$ cat src/rtl/alu_uart_sequencer_if.sv
// Byte-level handshake between uart_rx/uart_tx, the combinational ALU and the sequencer.
// master: the sequencer side; slave: the surrounding top level (UARTs and ALU).
interface alu_uart_sequencer_if #(
    parameter int BITS = 8
);
    logic            rx_done;
    logic [7:0]      rx_data;
    logic            tx_done;
    logic            tx_start;
    logic [7:0]      tx_data;
    logic [BITS-1:0] alu_a;
    logic [BITS-1:0] alu_b;
    logic [3:0]      alu_op;
    logic [BITS-1:0] alu_result;
    logic            busy;
    logic            err;

    modport master (
        input  rx_done, rx_data, tx_done, alu_result,
        output tx_start, tx_data, alu_a, alu_b, alu_op, busy, err
    );

    modport slave (
        output rx_done, rx_data, tx_done, alu_result,
        input  tx_start, tx_data, alu_a, alu_b, alu_op, busy, err
    );
endinterface

$ cat src/rtl/alu_uart_sequencer.sv
// Collects A, B, OPCODE bytes from uart_rx, runs the ALU for one cycle and hands the result to uart_tx.
// Optional opcode validation is enabled by defining ALU_SEQ_OPCHECK_EN.
module alu_uart_sequencer #(
    parameter int BITS           = 8,
    parameter int TIMEOUT_CYCLES = 0
) (
    input  logic                        clk,
    input  logic                        reset,
    alu_uart_sequencer_if.master        bus
);

    localparam int CNT_W = (TIMEOUT_CYCLES > 1) ? $clog2(TIMEOUT_CYCLES) : 1;

    typedef enum logic [2:0] {
        IDLE,
        WAIT_B,
        WAIT_OP,
        EXEC,
        WAIT_TX
    } state_t;

    state_t           state_q;
    state_t           state_d;
    logic             load_a;
    logic             load_b;
    logic             load_op;
    logic             err_d;
    logic             op_ok;
    logic             waiting;
    logic             timeout_hit;
    logic [CNT_W-1:0] tmo_cnt;

`ifdef ALU_SEQ_OPCHECK_EN
    function automatic logic opcode_valid(input logic [7:0] code);
        if (code[7:4] != 4'h0) begin
            return 1'b0;
        end
        case (code[3:0])
            4'h0, 4'h1, 4'h2, 4'h3, 4'h4, 4'h5,
            4'h6, 4'h7, 4'h9, 4'hB, 4'hC: return 1'b1;
            default:                     return 1'b0;
        endcase
    endfunction

    assign op_ok = opcode_valid(bus.rx_data);
`else
    assign op_ok = 1'b1;
`endif

    // Expiry fires on the TIMEOUT_CYCLES-th consecutive idle clock; a byte in that cycle still wins.
    assign waiting     = (state_q == WAIT_B) || (state_q == WAIT_OP);
    assign timeout_hit = (TIMEOUT_CYCLES > 0) && waiting &&
                         (tmo_cnt == CNT_W'(TIMEOUT_CYCLES - 1));

    assign bus.busy = (state_q != IDLE);

    always_comb begin
        state_d = state_q;
        load_a  = 1'b0;
        load_b  = 1'b0;
        load_op = 1'b0;
        err_d   = 1'b0;
        case (state_q)
            IDLE: begin
                if (bus.rx_done) begin
                    load_a  = 1'b1;
                    state_d = WAIT_B;
                end
            end
            WAIT_B: begin
                if (bus.rx_done) begin
                    load_b  = 1'b1;
                    state_d = WAIT_OP;
                end else if (timeout_hit) begin
                    err_d   = 1'b1;
                    state_d = IDLE;
                end
            end
            WAIT_OP: begin
                if (bus.rx_done) begin
                    if (op_ok) begin
                        load_op = 1'b1;
                        state_d = EXEC;
                    end else begin
                        err_d   = 1'b1;
                        state_d = IDLE;
                    end
                end else if (timeout_hit) begin
                    err_d   = 1'b1;
                    state_d = IDLE;
                end
            end
            EXEC: begin
                state_d = WAIT_TX;
            end
            WAIT_TX: begin
                if (bus.tx_done) begin
                    state_d = IDLE;
                end
            end
            default: begin
                state_d = IDLE;
            end
        endcase
    end

    always_ff @(posedge clk) begin
        if (reset) begin
            state_q      <= IDLE;
            tmo_cnt      <= '0;
            bus.tx_start <= 1'b0;
            bus.tx_data  <= 8'h00;
            bus.alu_a    <= '0;
            bus.alu_b    <= '0;
            bus.alu_op   <= 4'h0;
            bus.err      <= 1'b0;
        end else begin
            state_q      <= state_d;
            bus.err      <= err_d;
            bus.tx_start <= (state_q == EXEC);

            if (!waiting || bus.rx_done || timeout_hit) begin
                tmo_cnt <= '0;
            end else begin
                tmo_cnt <= tmo_cnt + CNT_W'(1);
            end

            if (load_a) begin
                bus.alu_a <= BITS'(bus.rx_data);
            end
            if (load_b) begin
                bus.alu_b <= BITS'(bus.rx_data);
            end
            if (load_op) begin
                bus.alu_op <= bus.rx_data[3:0];
            end
            // ALU output has settled during the single EXEC cycle.
            if (state_q == EXEC) begin
                bus.tx_data <= bus.alu_result[7:0];
            end
        end
    end

endmodule
$ cat src/flat_wrapper.sv
// flat-port wrapper written by rule: the top's interface ports become plain ports
module alu_uart_sequencer_flat 
#(
    parameter int BITS           = 8,
    parameter int TIMEOUT_CYCLES = 0
)
  (clk, reset, bus_rx_done, bus_rx_data, bus_tx_done, bus_alu_result, bus_tx_start, bus_tx_data, bus_alu_a, bus_alu_b, bus_alu_op, bus_busy, bus_err);
  alu_uart_sequencer_if #(.BITS(BITS)) bus_i ();
  input  logic clk;
  input  logic reset;
  input wire logic [$bits(bus_i.rx_done)-1:0] bus_rx_done;
  input wire logic [$bits(bus_i.rx_data)-1:0] bus_rx_data;
  input wire logic [$bits(bus_i.tx_done)-1:0] bus_tx_done;
  input wire logic [$bits(bus_i.alu_result)-1:0] bus_alu_result;
  output wire logic [$bits(bus_i.tx_start)-1:0] bus_tx_start;
  output wire logic [$bits(bus_i.tx_data)-1:0] bus_tx_data;
  output wire logic [$bits(bus_i.alu_a)-1:0] bus_alu_a;
  output wire logic [$bits(bus_i.alu_b)-1:0] bus_alu_b;
  output wire logic [$bits(bus_i.alu_op)-1:0] bus_alu_op;
  output wire logic [$bits(bus_i.busy)-1:0] bus_busy;
  output wire logic [$bits(bus_i.err)-1:0] bus_err;
  assign bus_i.rx_done = bus_rx_done;
  assign bus_i.rx_data = bus_rx_data;
  assign bus_i.tx_done = bus_tx_done;
  assign bus_i.alu_result = bus_alu_result;
  assign bus_tx_start = bus_i.tx_start;
  assign bus_tx_data = bus_i.tx_data;
  assign bus_alu_a = bus_i.alu_a;
  assign bus_alu_b = bus_i.alu_b;
  assign bus_alu_op = bus_i.alu_op;
  assign bus_busy = bus_i.busy;
  assign bus_err = bus_i.err;
  alu_uart_sequencer #(.BITS(BITS), .TIMEOUT_CYCLES(TIMEOUT_CYCLES)) u_core (.clk(clk), .reset(reset), .bus(bus_i));
endmodule
$ cat config.mk
export PLATFORM = asap7
export DESIGN_NAME = alu_uart_sequencer_flat
export DESIGN_NICKNAME = d
export VERILOG_FILES = /design/src/rtl/alu_uart_sequencer_if.sv /design/src/rtl/alu_uart_sequencer.sv /design/src/flat_wrapper.sv
export SDC_FILE = /design/constraint.sdc
export NUM_CORES = 1
export LEC_CHECK = 0
export BUFFER_PORTS_ARGS = -buffer_cell BUFx4_ASAP7_75t_R
export CAP_MARGIN = 20
export CORE_ASPECT_RATIO = 1.1
export CORE_UTILIZATION = 45
export CORNER = TC
export CTS_CLUSTER_SIZE = 16
export DETAILED_ROUTE_END_ITERATION = 7
export PLACE_DENSITY = 0.73
export SYNTH_ARGS = -nofsm -noshare
export SYNTH_HDL_FRONTEND = slang
export SYNTH_SLANG_ARGS = --single-unit
$ cat constraint.sdc
# times in ps, capacitances in fF
create_clock -name clk -period 207 [get_ports clk]
set_input_delay 10.35 -clock clk [delete_from_list [all_inputs] [get_ports clk]]
set_output_delay 10.35 -clock clk [all_outputs]
set_load 10 [all_outputs]
==> metrics.txt, run 1 <==
Pre-antenna DRT Iters=2; Area Growth Syn to Fin=40.7%; element type at the critical path end=flip-flop; Port Buffer Count=49; Peak VDD IR=2.33 mV; pwr/cell area=14800 nW/um^2; Worst-path clk slew=28 ps; area of placed instances=26.2 sq um; R2R Setup Slk=-0.04 ps; DRC violations left=0; CTS tree=built; synthesized instance count=156; boundary pin count=51; Critical Path RT=254 ps; WL/cell=1.69 um; Syn. warnings=1; Max Clock Freq=4830 MHz; Combinational Power Share=28.3%; Initial Utilization=46.8%; gr usage total=7.89%; sw power=0.130 mW; core area=42.6 sq um; final hold violation count=0; Hold Path Cell Cnt=4; height of the die=8.99 um; Int Pwr=0.287 mW; root buffer cell=BUFx2; Clock Skews=3.43 ps; Clk pwr share=24.0%; Finished Cell Area=28.1 sq um; Mapped Nets=176; Tightest Hold Check Type=in -> reg; Netlist cell types=16; grt ovf=0; largest net degree at the start of global routing=33; Cell Chain, Critical Path=BUFx3, BUFx6f, NAND2x2, OR4x1, OA211x2; Setup WS post-layout=-0.0449 ps; Vias=1669; M2 Routed Length=163 um; die footprint=75.1 sq um; average size of a mapped cell=0.128 sq um; Pwr Total=0.417 mW; Post-Syn Area=20.0 sq um; drt total wl=454 um; share of the synthesized area in the top cell type=46.7%; Clock Latency Late Sink=49 ps; CP startpoint kind=flip-flop; post-route ant nets=0; clk sinks=32; Final #Nets=238; Max Slew Vio Count=0; Hold Worst Slack=4.21 ps; slew of the pin with the lowest slew margin=61.7 ps; reg2reg path depth=5; post-synthesis sequential area ratio=46.7%; RSZ-0062 raised after global routing=true; layout cell share with drive strength beyond 1=53.2%; vias in the first global route=1657; H-tree levels=2; Num CTS Buffers=5; relative slew slack=80.7%; first-pass GRT wire length=735 um; period utilization=100%; arrival time at the worst endpoint=254 ps; crit-path max FO=8; failing checks=setup timing; deepest clock path buffer count=2; diodes inserted=0; final core occ=65.9%; Final GP Congestion=0.507; Site Rows=25; Tmin final=207 ps; Crit Path Category=reg -> reg; Crit path largest cell delay=64 ps; WL M4=50 um; leading area contributor after synthesis=DFFHQNx1; Fill cells=253; switching share of power=31.1%; vias per cell=6.23; Final HPWL DP=330 um; CP max-delay cell=DFFHQNx1; leakage dissipation=29.5 nW; die span in x=8.35 um; number of max-cap violations=0; sequential group share of total power=47.7%; DRT iter0 DRCs=29; FF+latch count, synth=32; status=complete, but fails checks; Area contributors post-synth=DFFHQNx1 (47%), OA211x2 (17%), OR4x1 (10%); M3 routed WL=220 um; final setup fails=1
[registers in the layout (all words and copies together), names as in the netlist]
register,flops
u_core.bus.alu_a,8
u_core.bus.tx_data,8
u_core.bus.alu_b,8
u_core.bus.alu_op,4
u_core.bus.tx_start,1
u_core.state_q,3
[layer usage]
metal,up-vias,part of all wire (%),GRT usage [%]
M7,-,0,0
M6,0,0,0
M5,0,4.4,3.25
M4,27,11,4.41
M3,109,48,15.7
M2,875,36,15.3
M1,658,-,-
[layout make-up]
type	instances	area, sq um	share of cell area (%)
tap	50	1.46	5.19
inverter	36	1.60	5.71
timing repair buffer	67	6.97	24.8
tie	1	0.0437	0.156
sequential	32	9.35	33.2
clock buffer	7	0.598	2.13
multi-input combinational	75	8.09	28.8
[final timing paths]
| check | from | endpoint |
|---|---|---|
| worst min register to register | u_core.bus.alu_op[3] | u_core.bus.alu_op[3] |
| worst max register to register | u_core.state_q[1] | u_core.bus.alu_b[1] |
| worst max-delay path | u_core.state_q[1] | u_core.bus.alu_b[1] |
| worst min-delay path | bus_tx_done | u_core.state_q[2] |
[power groups by stage]
stage | logic, mW | registers (mW) | clock network, mW
2_1_floorplan | 0.0763 | 0.207 | 0
3_3_place_gp | 0.108 | 0.207 | 0
3_5_place_dp | 0.109 | 0.207 | 0
4_1_cts | 0.115 | 0.199 | 0.101
5_1_grt | 0.121 | 0.199 | 0.106
6_report | 0.118 | 0.199 | 0.100
[synthesized netlist by cell type (all sizes together)]
| cell | n |
|---|---|
| INV | 36 |
| DFFHQN | 32 |
| OA211 | 29 |
| OR4 | 20 |
| BUF | 14 |
| OR3 | 7 |
| AND2 | 4 |
| AND4 | 4 |
| AND3 | 3 |
| NAND2 | 2 |
| NOR2 | 2 |
| OA21 | 2 |
| TIELO | 1 |
[logic make-up after synthesis]
| logic type | after synthesis | share of synthesized area, % |
|---|---|---|
| other cells | 1 | 0.219 |
| compound gates | 31 | 18.0 |
| flops | 32 | 46.7 |
| buf+inv | 50 | 14.4 |
| simple gates | 42 | 20.7 |
[placed cells by master, fill, tap and decap left out]
cell	n
AND2x2	4
BUFx6f	7
AND3x1	2
BUFx3	12
OA21x2	2
OA211x2	29
NAND2x1	1
AND3x4	1
DFFHQNx1	31
AND4x2	1
BUFx2	5
OR3x1	7
AND4x1	3
NAND2x2	3
OR4x1	20
TIELOx1	1
NOR2x1	2
BUFx4f	2
INVx3	1
DFFHQNx2	1
BUFx4	48
INVx1	35
[what timing repair did]
item | in CTS | in global routing
hold buffers | 0 | 0
pin swaps | 2 | 13
endpoints found under the setup margin | 9 | 21
setup buffers | 7 | 1
gates resized for setup | 7 | 6
gates cloned | 1 | 1
[worst max-delay path, delay by kind of cell, from the launching register on]
family | cells | cell delay, ps
DFF | 1 | 64
buffers and inverters | 2 | 50
and+or+nand+nor | 2 | 53
AOI/OAI and AO/OA | 1 | 37
[per-stage QoR]
step / std cells / setup WS, ps / setup TNS, ps
after floorplan: 156 / 6.96 / 0
after global placement: 251 / 4.50 / 0
after detailed placement: 251 / 3.18 / 0
after CTS: 266 / -0.268 / -0.439
after global routing: 268 / -5.79 / -39.8
final: 268 / -0.0449 / -0.0449
(Power assumes the default switching activity.)
==> run 2, diff against run 1 <==
clock period = 240 ps   (was 207 ps; I/O delays follow)
==> run 2 against run 1 <==
Compared with the run above: the run now ends clean; die area is the same; cell count shrank 4.9%; routed wire length shrank 8.8%; core utilization shrank 4.1 points; first-iteration DRC count shrank 21%; power shrank 16%; critical path type is now reg -> out; sequential power shrank 14%; sequential cell count is the same.
==> metrics.txt, run 2 (same netlist as run 1, synthesis figures left out) <==
vias in the first global route=1491; Peak VDD IR=2.29 mV; area of the multi-input gates=7.73 sq um; clk sinks=32; Fin Setup TNS=0 ps; leakage dissipation=26.3 nW; number of max-cap violations=0; Placed Cells=245; top cell family by delay on the critical path=buffers and inverters; Vias=1514; boundary pin count=51; grt ovf=0; element type at the critical path end=primary output; Clock Latency Late Sink=50 ps; Max Clock Freq=4390 MHz; height of the die=8.99 um; Num CTS Buffers=5; largest net degree at the start of global routing=33; M2 Routed Length=157 um; Final #Nets=224; die footprint=75.1 sq um; relative slew slack=48.3%; Area Growth Syn to Fin=32.0%; Final HPWL DP=314 um; CP startpoint kind=flip-flop; pwr/cell area=13300 nW/um^2; CP bufs+invs=3; Pre-antenna DRT Iters=2; Clock Skews=3.84 ps; CP max-delay cell=DFFHQNx1; Crit path largest cell delay=62 ps; status=completed; Cell Chain, Critical Path=BUFx4f, AND3x1, INVx1, BUFx4; Initial Utilization=46.8%; drt total wl=414 um; Worst-path clk slew=28 ps; final hold violation count=0; WL/cell=1.62 um; most common cell after layout, fill and taps aside=BUFx4; Crit Path Category=reg -> out; Final GP Congestion=0.504; first-pass GRT wire length=671 um; Fill cells=240; post-route ant nets=0; final setup fails=0; Tightest Hold Check Type=in -> reg; Critical Path RT=228 ps; H-tree levels=2; arrival time at the worst endpoint=216 ps; hold buffer count at CTS=0; DRC violations left=0; CTS tree=built; Sequential cell area=9.36 sq um; slew of the pin with the lowest slew margin=165 ps; root buffer cell=BUFx2; biggest registers after layout=u_core.bus.alu_a (8), u_core.bus.alu_b (8), u_core.bus.tx_data (8); WL M4=42 um; crit-path max FO=13; vias per cell=5.94; layout cell share with drive strength beyond 1=50.2%; most frequent cells in the layout=BUFx4 (49), INVx1 (35), DFFHQNx1 (30); RSZ-0062 raised after global routing=false; diodes inserted=0; Non-Filler Instances=255; deepest clock path buffer count=2; Top Metal Used=M5; gr usage total=7.29%; Tmin final=228 ps; DRT iter0 DRCs=23; Site Rows=25; M3 routed WL=195 um; Port Buffer Count=49; period utilization=94.9%; die span in x=8.35 um; core area=42.6 sq um; Max Slew Vio Count=0
run 2: cell count changes in the layout (fill, tap and decap cells not counted), sizes merged:
cell   change
BUF       -11
NAND2      -2
run 2: cell type report:
| type | count | share of cell area [%] |
|---|---|---|
| Clock buffer | 8 | 2.38 |
| Inverter | 36 | 6.08 |
| Multi-Input combinational cell | 73 | 29.3 |
| Sequential cell | 32 | 35.5 |
| Tap cell | 50 | 5.53 |
| Tie cell | 1 | 0.166 |
| Timing Repair Buffer | 55 | 21.1 |
run 2: final timing paths:
path	endpoint	depth (start not counted)	startpoint	slack (ps)
max	bus_busy	4	u_core.state_q[0]	12
min	u_core.state_q[2]	4	bus_tx_done	6
max reg2reg	u_core.bus.tx_data[0]	4	u_core.state_q[1]	24
min reg2reg	u_core.bus.alu_op[3]	2	u_core.bus.alu_op[3]	76
run 2: timing repair:
item	CTS	global route
endpoints found under the setup margin	1	1
setup buffers	2	0
gates resized for setup	1	2
run 2: layer usage:
layer	vias to the layer above	track usage (%)
M7	-	0
M6	0	0
M5	0	3.13
M4	27	4.75
M3	77	14.3
M2	781	13.6
M1	629	-
run 2: power breakdown:
part | total [mW] | leakage [nW] | switching (mW) | internal (mW)
sequential | 0.172 | 7.22 | 0.00286 | 0.169
combinational | 0.0922 | 18.4 | 0.0559 | 0.0363
clock | 0.0867 | 0.614 | 0.0499 | 0.0368
run 2: worst reg2reg max path: cells and delay by family, from the launching register on:
family                 cells  stage delay [ps]
flip-flops                 1               64
buffers and inverters      2               48
AO/OA/AOI/OAI              1               40
AND/OR/NAND/NOR            1               51
run 2: metrics by stage:
step / cell area [sq um] / hold slack [ps] / total power, mW / worst slack, ps / util [%]
5_1_grt: 26.4 / 2.82 / 0.361 / 1.91 / 61.8
4_1_cts: 26.3 / 6.18 / 0.352 / 5.09 / 61.7
3_5_place_dp: 25.5 / 65.9 / 0.269 / 24.1 / 59.8
6_report: 26.4 / 6.11 / 0.350 / 12.2 / 61.8
2_1_floorplan: 20.0 / 40.7 / 0.244 / 40.0 / -
3_3_place_gp: 25.5 / 65.6 / 0.269 / 26.0 / 59.8
